## src/rtl/pe_types.sv

```systemverilog
// Shared PE types: direction ports, port masks and link credit defaults.
// Latency: n/a (types and constants only).
// Backpressure: n/a.
package pe_types;

    localparam int PE_NUM_PORTS    = 4;
    localparam int PE_LINK_CREDITS = 4;

    typedef logic [PE_NUM_PORTS-1:0] port_mask_t;

    // Direction port index; its value is the bit position in a port_mask_t.
    typedef enum logic [1:0] {
        DIR_NORTH = 2'd0,
        DIR_EAST  = 2'd1,
        DIR_SOUTH = 2'd2,
        DIR_WEST  = 2'd3
    } port_dir_t;

    function automatic port_mask_t dir_bit(input port_dir_t d);
        return port_mask_t'(1) << d;
    endfunction

endpackage

```

## src/rtl/pe_egress_credit_ctr.sv

```systemverilog
// Single-port saturating credit counter mirroring free space in a neighbour FIFO.
// Latency: a return in cycle N is visible on has_credit in cycle N+1.
// Backpressure: has_credit low blocks the port; returns at full credit set sticky ovf.
//
// Ports: clk, rst_n; fire (push this cycle, only honoured while has_credit);
//        ret (neighbour freed one entry); has_credit (count != 0); ovf (sticky).
module pe_egress_credit_ctr
    import pe_types::*;
#(
    parameter int CREDITS = PE_LINK_CREDITS,
    parameter int CNT_W   = $clog2(CREDITS + 1)
) (
    input  logic clk,
    input  logic rst_n,
    input  logic fire,
    input  logic ret,
    output logic has_credit,
    output logic ovf
);

    localparam logic [CNT_W-1:0] FULL = CNT_W'(CREDITS);

    logic [CNT_W-1:0] count;
    logic             take;

    assign has_credit = (count != '0);
    // Guard so a stray fire at zero can never wrap the counter.
    assign take       = fire && has_credit;

    always_ff @(posedge clk or negedge rst_n) begin
        if (!rst_n) begin
            count <= FULL;
            ovf   <= 1'b0;
        end else begin
            // Fire and return in the same cycle cancel out.
            if (take && !ret) begin
                count <= count - 1'b1;
            end else if (!take && ret) begin
                if (count == FULL) begin
                    ovf <= 1'b1;
                end else begin
                    count <= count + 1'b1;
                end
            end
        end
    end

endmodule

```

## src/rtl/pe_egress_dispatch.sv

```systemverilog
// PE egress dispatch: holds one packet and pushes it to each credited destination port.
// Latency: packet accepted at edge N drives out_valid in cycle N+1 for credited ports.
// Backpressure: in_ready drops while any destination is still pending without credit.
//
// Ports: clk, rst_n; in_valid/in_ready/in_data/in_dest_mask (packet in);
//        out_valid[PORTS]/out_data (per-port push, shared payload);
//        credit_ret[PORTS] (neighbour dequeue pulses); drop (zero-mask discard pulse);
//        err_credit_ovf (sticky credit overflow).
module pe_egress_dispatch
    import pe_types::*;
#(
    parameter int PORTS   = PE_NUM_PORTS,
    parameter int DATA_W  = 32,
    parameter int CREDITS = PE_LINK_CREDITS
) (
    input  logic              clk,
    input  logic              rst_n,
    input  logic              in_valid,
    output logic              in_ready,
    input  logic [DATA_W-1:0] in_data,
    input  logic [PORTS-1:0]  in_dest_mask,
    output logic [PORTS-1:0]  out_valid,
    output logic [DATA_W-1:0] out_data,
    input  logic [PORTS-1:0]  credit_ret,
    output logic              drop,
    output logic              err_credit_ovf
);

    logic [DATA_W-1:0] hold_data;
    logic [PORTS-1:0]  pending;
    logic [PORTS-1:0]  has_credit;
    logic [PORTS-1:0]  ovf;
    logic [PORTS-1:0]  fire;
    logic              accept;

    // Everything here is a function of registers only, so outputs never
    // combinationally follow same-cycle inputs.
    assign fire      = pending & has_credit;
    assign out_valid = fire;
    assign out_data  = hold_data;
    // Ready when the held packet completes delivery this cycle (or nothing held),
    // which gives one packet per cycle when credits allow.
    assign in_ready  = ((pending & ~fire) == '0);
    assign accept    = in_valid && in_ready;

    assign err_credit_ovf = |ovf;

    for (genvar p = 0; p < PORTS; p++) begin : g_ctr
        pe_egress_credit_ctr #(
            .CREDITS (CREDITS)
        ) u_ctr (
            .clk        (clk),
            .rst_n      (rst_n),
            .fire       (fire[p]),
            .ret        (credit_ret[p]),
            .has_credit (has_credit[p]),
            .ovf        (ovf[p])
        );
    end

    always_ff @(posedge clk or negedge rst_n) begin
        if (!rst_n) begin
            hold_data <= '0;
            pending   <= '0;
            drop      <= 1'b0;
        end else begin
            drop <= accept && (in_dest_mask == '0);
            if (accept) begin
                // A new packet replaces whatever bits fired this cycle; by
                // construction all remaining bits did fire.
                hold_data <= in_data;
                pending   <= in_dest_mask;
            end else begin
                pending <= pending & ~fire;
            end
        end
    end

endmodule

```

## config.mk

```make
export PLATFORM = ihp-sg13g2
export DESIGN_NAME = pe_egress_dispatch
export DESIGN_NICKNAME = d
export VERILOG_FILES = /design/src/rtl/pe_types.sv /design/src/rtl/pe_egress_credit_ctr.sv /design/src/rtl/pe_egress_dispatch.sv
export SDC_FILE = /design/constraint.sdc
export NUM_CORES = 1
export LEC_CHECK = 0
export ABC_AREA = 1
export BUFFER_PORTS_ARGS = -buffer_cell sg13g2_buf_2
export CAP_MARGIN = 20
export CORE_ASPECT_RATIO = 1.25
export CORE_MARGIN = 17
export CORE_UTILIZATION = 56
export DETAILED_ROUTE_END_ITERATION = 16
export PLACE_DENSITY = 0.92
export SYNTH_ARGS = -nofsm -noshare
export SYNTH_HDL_FRONTEND = slang
export SYNTH_SLANG_ARGS = --single-unit
```

## constraint.sdc

```tcl
create_clock -name clk -period 1.6 [get_ports clk]
set_clock_uncertainty 0.05 [all_clocks]
set_input_delay 0.24 -clock clk [delete_from_list [all_inputs] [get_ports clk]]
set_output_delay 0.24 -clock clk [all_outputs]
set_load 0.02 [all_outputs]
```

== Word-level counts from Yosys, hierarchy flattened ==
Cells that the tools add are included.
Storage, ports and cells
  bits of input ports: 43
  bits in writable memories: 0
  memories: 0
  output and inout port bits: 39
  bits in latches: 0
  register bits after elaboration: 53
  ROM bits: 0
Cells by class
  equality and inequality tests: 8
  reduce and logical (&&, ||, !) cells: 41
  div/mod/pow operators: 0
  bitwise operators: 7
  mux-type cells: 13
  $add $sub $neg: 8
  $lt $le $gt $ge: 0
  shifts and indexed selects: 0
  multipliers: 0
Operators by type and width (number)
  2-to-1 mux 3 bit: 12
  logical AND 1 bit: 14
  adder 3 x 1 -> 3 bit, second input constant: 4
  equality test 3 bit, second input constant: 4
  AND reduction 3 bit: 4
  nonzero test 3 bit: 4
  subtractor 3 x 1 -> 3 bit, second input constant: 4
  bitwise AND 4 bit: 2
  logical NOT 1 bit: 8
  logical NOT 4 bit: 2
  != test 2 x 1 -> 1 bit, second input constant: 4
  AND reduction 2 bit: 4
  nonzero test 2 bit: 4
  2-to-1 mux 4 bit: 1
  inverter 1 bit: 4
  inverter 4 bit: 1
  OR reduction 4 bit: 1

== Longest topological paths before layout ==
Gate-level depths: netlist (run 1).
  depth after elaboration: 7
  depth in mapped cells: 9
  gate-level depth less buffers: 9

== Modules after synthesis ==
From an unflattened synthesis (run 1), not the netlist that was laid out.
Unflattened totals
  cell total of the unflattened synthesis: 321
  area total of the unflattened synthesis: 4958.8 sq um
Modules (own cells, without submodules)
  pe_egress_dispatch: cells an instance 185, area an instance 3224.2 sq um, instances 1
  pe_egress_credit_ctr: cells an instance 34, area an instance 433.6 sq um, instances 4

== Least setup slack after synthesis (run 1) ==
No wires, ideal clock.
  path type: register to output
  start: register g_ctr[3].u_ctr.count[0]
  end: output port in_ready
  path buffers: 2
  arrival: 774 ps
  required time: 1310 ps
  slack: 536 ps
  cell stages (with the launch flop): 7
  path through: dfrbpq_1 > nor2_2 > nand2_2 > nor2b_2 > nor4_2 > buf_8 > buf_8
On the way
  cells in the longest elaborated chain, start to end: 5
Ends and longest elaborated chain
  start: declaration: line pe_egress_credit_ctr.sv:23  | logic [CNT_W-1:0] count;
  start signal: assignment: line pe_egress_credit_ctr.sv:37  | count <= count - 1'b1;
  start signal: assignment: line pe_egress_credit_ctr.sv:42  | count <= count + 1'b1;
  nonzero test 3 bit: line pe_egress_credit_ctr.sv:26  | assign has_credit = (count != '0);
  bitwise AND 4 bit: line pe_egress_dispatch.sv:38  | assign fire = pending & has_credit;
  inverter 4 bit: line pe_egress_dispatch.sv:43  | assign in_ready = ((pending & ~fire) == '0);
  bitwise AND 4 bit: line pe_egress_dispatch.sv:43
  logical NOT 4 bit: line pe_egress_dispatch.sv:43
  end: declaration: line pe_egress_dispatch.sv:19  | output logic in_ready,
Every way passes these cells.

== Worst setup path after layout (run 1) ==
Ends and elaborated chain as after synthesis.

==> results of run 1 <==
-- routing by layer --
| layer | global-route usage | share of wire | up-vias |
|---|---|---|---|
| Metal1 | - | - | 1159 |
| Metal2 | 0.228 | 0.56 | 937 |
| Metal3 | 0.118 | 0.41 | 51 |
| Metal4 | 0 | 0.028 | 0 |
| Metal5 | 0 | 0 | - |
-- cell type report --
type / count / area [um2] / share of cell area
clock buffers: 9 / 131 / 0.0237
clock inverters: 3 / 16.3 / 0.00296
inverters: 25 / 138 / 0.0250
multi-input cells: 195 / 1730 / 0.313
flip-flops and latches: 53 / 2600 / 0.470
repair buffers: 105 / 913 / 0.165
-- cell usage in the layout (no fill, tap or decap), types with 2 or more instances in the layout --
cell type	instances
buf_4	9
nor3_1	3
nand2b_1	8
nand2_1	89
nand2_2	8
buf_1	22
xnor2_1	10
nand3b_1	2
nor2_1	6
a21oi_1	6
dfrbpq_1	53
buf_2	83
nor2_2	4
o21ai_1	5
nand3_1	44
inv_1	27
xor2_1	3
-- state kept, by name, indices dropped and copies added, names as in the netlist --
register           flops
drop                   1
out_data              32
pending                4
g_ctr.u_ctr.count     12
g_ctr.u_ctr.ovf        4
-- stage by stage --
step	area, um2	util	setup WS, ns	hold WS (ns)
global route	5520	0.693	0.0177	0.109
CTS	5520	0.693	0.149	0.120
finish	5520	0.693	0.162	0.129
detailed placement	5380	0.674	0.312	0.227
global placement	5380	0.674	0.387	0.225
floorplan	4680	-	0.536	0.212
-- worst min-delay path, delay by kind of cell --
family | cells | cell delay, ns
buf+inv | 1 | 0.06
simple gates | 2 | 0.08
-- cell families (layout without fill, tap and decap cells) --
logic type,after synthesis,after routing,share of synthesized area
flip-flops,53,53,0.555
XOR/XNOR,13,13,0.0404
AND/OR/NAND/NOR,170,170,0.305
buffers and inverters,40,142,0.0749
AO/OA/AOI/OAI,12,12,0.0244
-- power by group through the flow --
stage / logic (mW) / clock network, mW / registers [mW]
3_5_place_dp: 1.37 / 0 / 2.63
2_1_floorplan: 0.820 / 0 / 2.75
6_report: 1.35 / 0.479 / 2.61
3_3_place_gp: 1.30 / 0 / 2.61
4_1_cts: 1.37 / 0.495 / 2.61
5_1_grt: 1.51 / 0.541 / 2.64
-- worst paths after layout --
check | to | slack [ns] | startpoint
max reg2reg | out_data[19]$_DFFE_PN0P_ | 0.30 | g_ctr[3].u_ctr.count[0]$_DFFE_PN0P_
min in group asynchronous | out_data[14]$_DFFE_PN0P_ | 0.19 | rst_n
max in group asynchronous | out_data[21]$_DFFE_PN0P_ | 0.86 | rst_n
min reg2reg | out_data[1]$_DFFE_PN0P_ | 0.24 | out_data[1]$_DFFE_PN0P_
max | in_ready | 0.16 | g_ctr[3].u_ctr.count[0]$_DFFE_PN0P_
min | out_data[26]$_DFFE_PN0P_ | 0.13 | in_data[26]
==> results.md, run 1 <==
* Htree depth at 3
* Slew @ Worst Pin at between 0.2 and 0.25 ns
* Routed len/inst at between 20 and 25 um
* Total power at approximately 4.4 mW
* Die Y at 136 um
* Crit start category: flop
* # setup viols final at 0
* Post-synth top flop: dfrbpq_1
* Die area at about 16000 um2
* Routability cong. at 0.558
* Via Count at between 2000 and 2500
* Total setup buffers inserted after CTS at 0
* Sw Share at 0.289
* Cell area after synthesis at 4680 um2
* Crit path largest cell delay at 0.25 ns
* Synth unique cells at 25
* Reg clk slew, reported paths at ~0.050 ns
* Setup TNS at 0 ns
* Core area at approximately 8000 um2
* CTS tree: built
* Placed cell count at between 300 and 400
* CTS hold repair buffers at 0
* Sequential Power Share at 0.587
* Cells after synthesis at between 200 and 300
* Crit path kind: reg -> out
* Number of nets in the layout at around 430
* First-pass GRT wire length at roughly 14000 um
* Cell Int Power at about 3.2 mW
* Final Hold Fails at 0
* Mapped Avg Cell Area at between 15 and 20 um2
* Yosys reg bits at 53
* Combinational power share at 0.305
* HP Class: in -> reg
* GRT Resource Usage Total at 0.0820
* Worst Path Arrival at ~1.2 ns
* Tap cell count at 0
* Metal3 wire length at ~3700 um
* CTS Root Cell: buf_4
* Clock Power Share at 0.108
* Dominant cell type by area after synthesis: dfrbpq_1
* Final Non-Filler Cells at 390
* Drt initial violations at between 100 and 150
* PwrDens at approximately 800 nW/um2
* Final-report max-slew violation count at 0
* Via density at around 5.5
* Metal2 WL at between 4000 and 5000 um
* DR pass1 iterations at 4
* Worst-Skew Late Latency at around 0.23 ns
* CTS Buffer Depth at 2
* Synthesis Warnings at 1
* Die Wd at roughly 120 um
* Metal4 wire len at between 200 and 250 um
* Most frequent cell after synthesis: nand2_1
* DRT Wirelength at roughly 8900 um
* Synth-to-layout area growth at 18.1%
* FF-to-FF path depth at 8
* Sw Pwr at approximately 1.3 mW
* # resized after CTS at 0
* Antenna violations before repair at 0
* Max Cap Viol at 0
* Antenna Nets Post-Route at 0
* Crit path cell chain: nor2_2 -> nand2_2 -> nor2b_2 -> nor4_2 -> buf_1 -> buf_2
* Slew margin rel. at 0.908
* TritonCTS Buffers at 9
* Fin crit share at 0.899
* Largest cells by area after synthesis: dfrbpq_1, nand2_1, nand3_1
* Largest net degree at the start of global routing at 9
* Status: finished clean
* FMAX at roughly 0.70 GHz
* Top cell type's share of synthesized area at 0.555
* Filler cell count at approximately 380
* Share of cells above drive strength 1 at 0.277
* Bufs and invs on worst path at 2
* Cell row count at 26
* Critical-path maximum fanout at 8
* Post-layout min period at 1.44 ns
* Hold depth at 3
* DRC errors left at 0
* WP data required at around 1.3 ns
* Antenna diodes at 0
* Unrepaired setup endpoints after global routing: false
* Crit end category: primary output
* HPWL Detailed at between 7000 and 8000 um
* Syn nets at 331
* Number of cells on the critical path at 6
* Sequential area share after synthesis at 0.555
* Io pins at 82
* CP top delay family: simple AND/OR/NAND/NOR gates
* Vias in the first global route at 2190
* CP max stage cell: dfrbpq_1
* Count of input and output buffers at roughly 80
* Synth cell count leaders: nand2_1, dfrbpq_1, nand3_1, inv_1, xnor2_1
* Max-fanout violation count at 0
* Peak supply drop at between 0.01 and 0.015 V
* Global route overflow at 0
* P_leak at roughly 190 nW
* CTS sink cnt at between 50 and 60
* Initial Util at 0.586
Note: power is estimated with default switching activity, not from simulation.
==> run 2: changes to the inputs <==
--- a/config.mk
+++ b/config.mk
@@ -12,6 +12,7 @@
 export CORE_MARGIN = 17
 export CORE_UTILIZATION = 56
 export DETAILED_ROUTE_END_ITERATION = 16
+export GPL_TIMING_DRIVEN = 1
 export PLACE_DENSITY = 0.92
 export SYNTH_ARGS = -nofsm -noshare
 export SYNTH_HDL_FRONTEND = slang
==> constraint.sdc (replaced) <==
create_clock -name clk -period 1.6 [get_ports clk]
set_clock_uncertainty 0.05 [all_clocks]
set_input_delay 0.24 -clock clk [delete_from_list [all_inputs] [get_ports clk]]
set_output_delay 0.24 -clock clk [all_outputs]
set_load 0.1 [all_outputs]
==> run 2 against run 1 <==
Effect of this change:
- routed wire length grew 0.43%
- combinational power grew 71%
- non-clock buffer count grew 3
- first-iteration DRC count shrank 12%
- critical path depth grew 4
- die area is the same
- register-to-register slack lost 0.14 ns
- total power grew 22%
- flip-flop and latch count is the same
- cell count grew 0.77%
==> results.md, run 2 (synthesized netlist as in run 1, its figures left out) <==
* Routed len/inst at 22.7 um (-0.34%)
* Cell row count at 26 (unchanged)
* Max FFs per register at 32 (unchanged)
* Crit path from: g_ctr[2].u_ctr.count[0]$_DFFE_PN0P_
* Count of input and output buffers at 81 (unchanged)
* Reg clk slew, reported paths at 0.05 ns (about the same)
* Synth-to-layout area growth at 18.8%
* Number of nets in the layout at 435 (+0.69%)
* DRT Wirelength at 8930 um (+0.43%)
* Crit start category: flop
* Max Cap Viol at 0 (unchanged)
* Die Wd at 116 um (unchanged)
* CTS Root Cell: buf_4
* Antenna diodes at 0 (unchanged)
* Crit path largest cell delay at 0.23 ns (-0.02 ns)
* PwrDens at 973 nW/um2 (+21%)
* Core area at 7970 um2 (unchanged)
* Antenna Nets Post-Route at 0 (unchanged)
* Metal2 WL at 5010 um (+0.91%)
* Metal3 wire length at 3620 um (-1.5%)
* Crit end category: flop
* Drt initial violations at 112 (-12%)
* Critical-path maximum fanout at 8 (unchanged)
* TritonCTS Buffers at 9 (unchanged)
* Hold_ws at 0.138 ns (+0.00834 ns)
* Antenna violations before repair at 0 (unchanged)
* Max-fanout violation count at 0 (unchanged)
* Vias in the first global route at 2134 (-2.6%)
* Global route overflow at 0 (unchanged)
* Largest net degree at the start of global routing at 9 (unchanged)
* Hold depth at 3 (unchanged)
* Die area at 15800 um2 (unchanged)
* Io pins at 82 (unchanged)
* # setup viols final at 0 (unchanged)
* R2R setup slack at 0.16 ns (-0.14 ns)
* Slew @ Worst Pin at 0.234 ns (+0.00331 ns)
* Die Y at 136 um (unchanged)
* HPWL Detailed at 7270 um (-2.3%)
* Via Count at 2104 (-2.0%)
* Peak supply drop at 0.0101 V (-19%)
* WP data required at 1.66 ns (+0.35 ns)
* First-pass GRT wire length at 13700 um (-4.5%)
* CTS sink cnt at 53 (unchanged)
* Via density at 5.35 (-2.8%)
* Crit path cell chain: nor2_2 -> inv_1 -> nor3_1 -> nor4_2 -> buf_2 -> buf_1 -> nand2_2 -> buf_1 -> nand2_1 -> nand2_1
* Setup TNS at 0 ns (unchanged)
* HP Class: in -> reg
* Status: finished clean
* Crit path kind: reg -> reg
* Final-report max-slew violation count at 0 (unchanged)
* CTS tree: built
* CP max stage cell: buf_1
* Metal4 wire len at 299 um (+20%)
* Total power at 5.41 mW (+22%)
* Final Hold Fails at 0 (unchanged)
* CTS hold repair buffers at 0 (unchanged)
* GRT Resource Usage Total at 0.0786 (-0.00335)
* Worst reg2reg path startpoint: g_ctr[2].u_ctr.count[0]$_DFFE_PN0P_
* DR pass1 iterations at 4 (unchanged)
* Share of cells above drive strength 1 at 0.275 (-0.00211)
* Routability cong. at 0.545 (-2.5%)
* FF-to-FF path depth at 10 (+2)
* Worst-Skew Late Latency at 0.22 ns (about the same)
* Fin crit share at 0.898 (about the same)
* Post-layout min period at 1.44 ns (-0.000898 ns)
* Commonest non-fill, non-tap cells in the layout: nand2_1, buf_2, dfrbpq_1
* Unrepaired setup endpoints after global routing: false
* Tap cell count at 0 (unchanged)
* Hold Startpoint: in_data[25]
* Slew margin rel. at 0.907 (-0.00132)
* Commonest non-fill, non-tap cell in the layout: nand2_1
* P_leak at 187 nW (+0.54%)
* Htree depth at 3 (unchanged)
* Initial Util at 0.586 (unchanged)
* Worst Path Arrival at 1.49 ns (+0.34 ns)
* DRC errors left at 0 (unchanged)
* FMAX at 0.696 GHz (about the same)
* CTS Buffer Depth at 2 (unchanged)
==> run 2: cell count changes in the layout (fill, tap and decap cells not counted), sizes merged <==
cell	previous run	this run
buf	114	117
==> run 2: stage by stage <==
step / instances / setup WS (ns) / util / cell area (um2)
after floorplan: 288 / 0.257 / - / 4680
after global placement: 377 / 0.219 / 0.674 / 5370
after detailed placement: 377 / 0.105 / 0.674 / 5370
after CTS: 389 / 0.0375 / 0.692 / 5520
after global routing: 393 / 0.0223 / 0.697 / 5560
final: 393 / 0.163 / 0.697 / 5560
==> run 2: power by group <==
group / internal (mW) / switching (mW)
Clock: 0.213 / 0.271
Combinational: 0.575 / 1.74
Sequential: 2.40 / 0.209
==> run 2: final timing paths <==
check,end
worst max-delay path,out_data[29]$_DFFE_PN0P_
max in group asynchronous,out_data[26]$_DFFE_PN0P_
worst min register to register,out_data[28]$_DFFE_PN0P_
min in group asynchronous,out_data[14]$_DFFE_PN0P_
worst max register to register,out_data[29]$_DFFE_PN0P_
worst min-delay path,out_data[25]$_DFFE_PN0P_
==> run 2: metal layers <==
metal	up-vias	track usage	part of all wire
Metal1	1163	-	-
Metal2	890	0.220	0.56
Metal3	51	0.112	0.41
Metal4	0	0	0.033
Metal5	-	0	0
==> run 2: cell type report <==
| cell class | instances | area, um2 |
|---|---|---|
| Fill cell | 369 | 2420 |
| Sequential cell | 53 | 2600 |
| Clock inverter | 3 | 16.3 |
| Inverter | 25 | 138 |
| Clock buffer | 9 | 131 |
| Timing Repair Buffer | 108 | 945 |
| Multi-Input combinational cell | 195 | 1730 |
==> run 2: timing repair <==
action,CTS,global route
endpoints found under the setup margin,0,16
resized for setup,0,1
endpoints found under the hold margin,0,0
setup buffers,0,4
==> run 2: worst max-delay path, delay by kind of cell, from the launching register on <==
kind                   cells  cell delay (ns)
and+or+nand+nor            6             0.59
buffers and inverters      4             0.48
DFF                        1             0.21
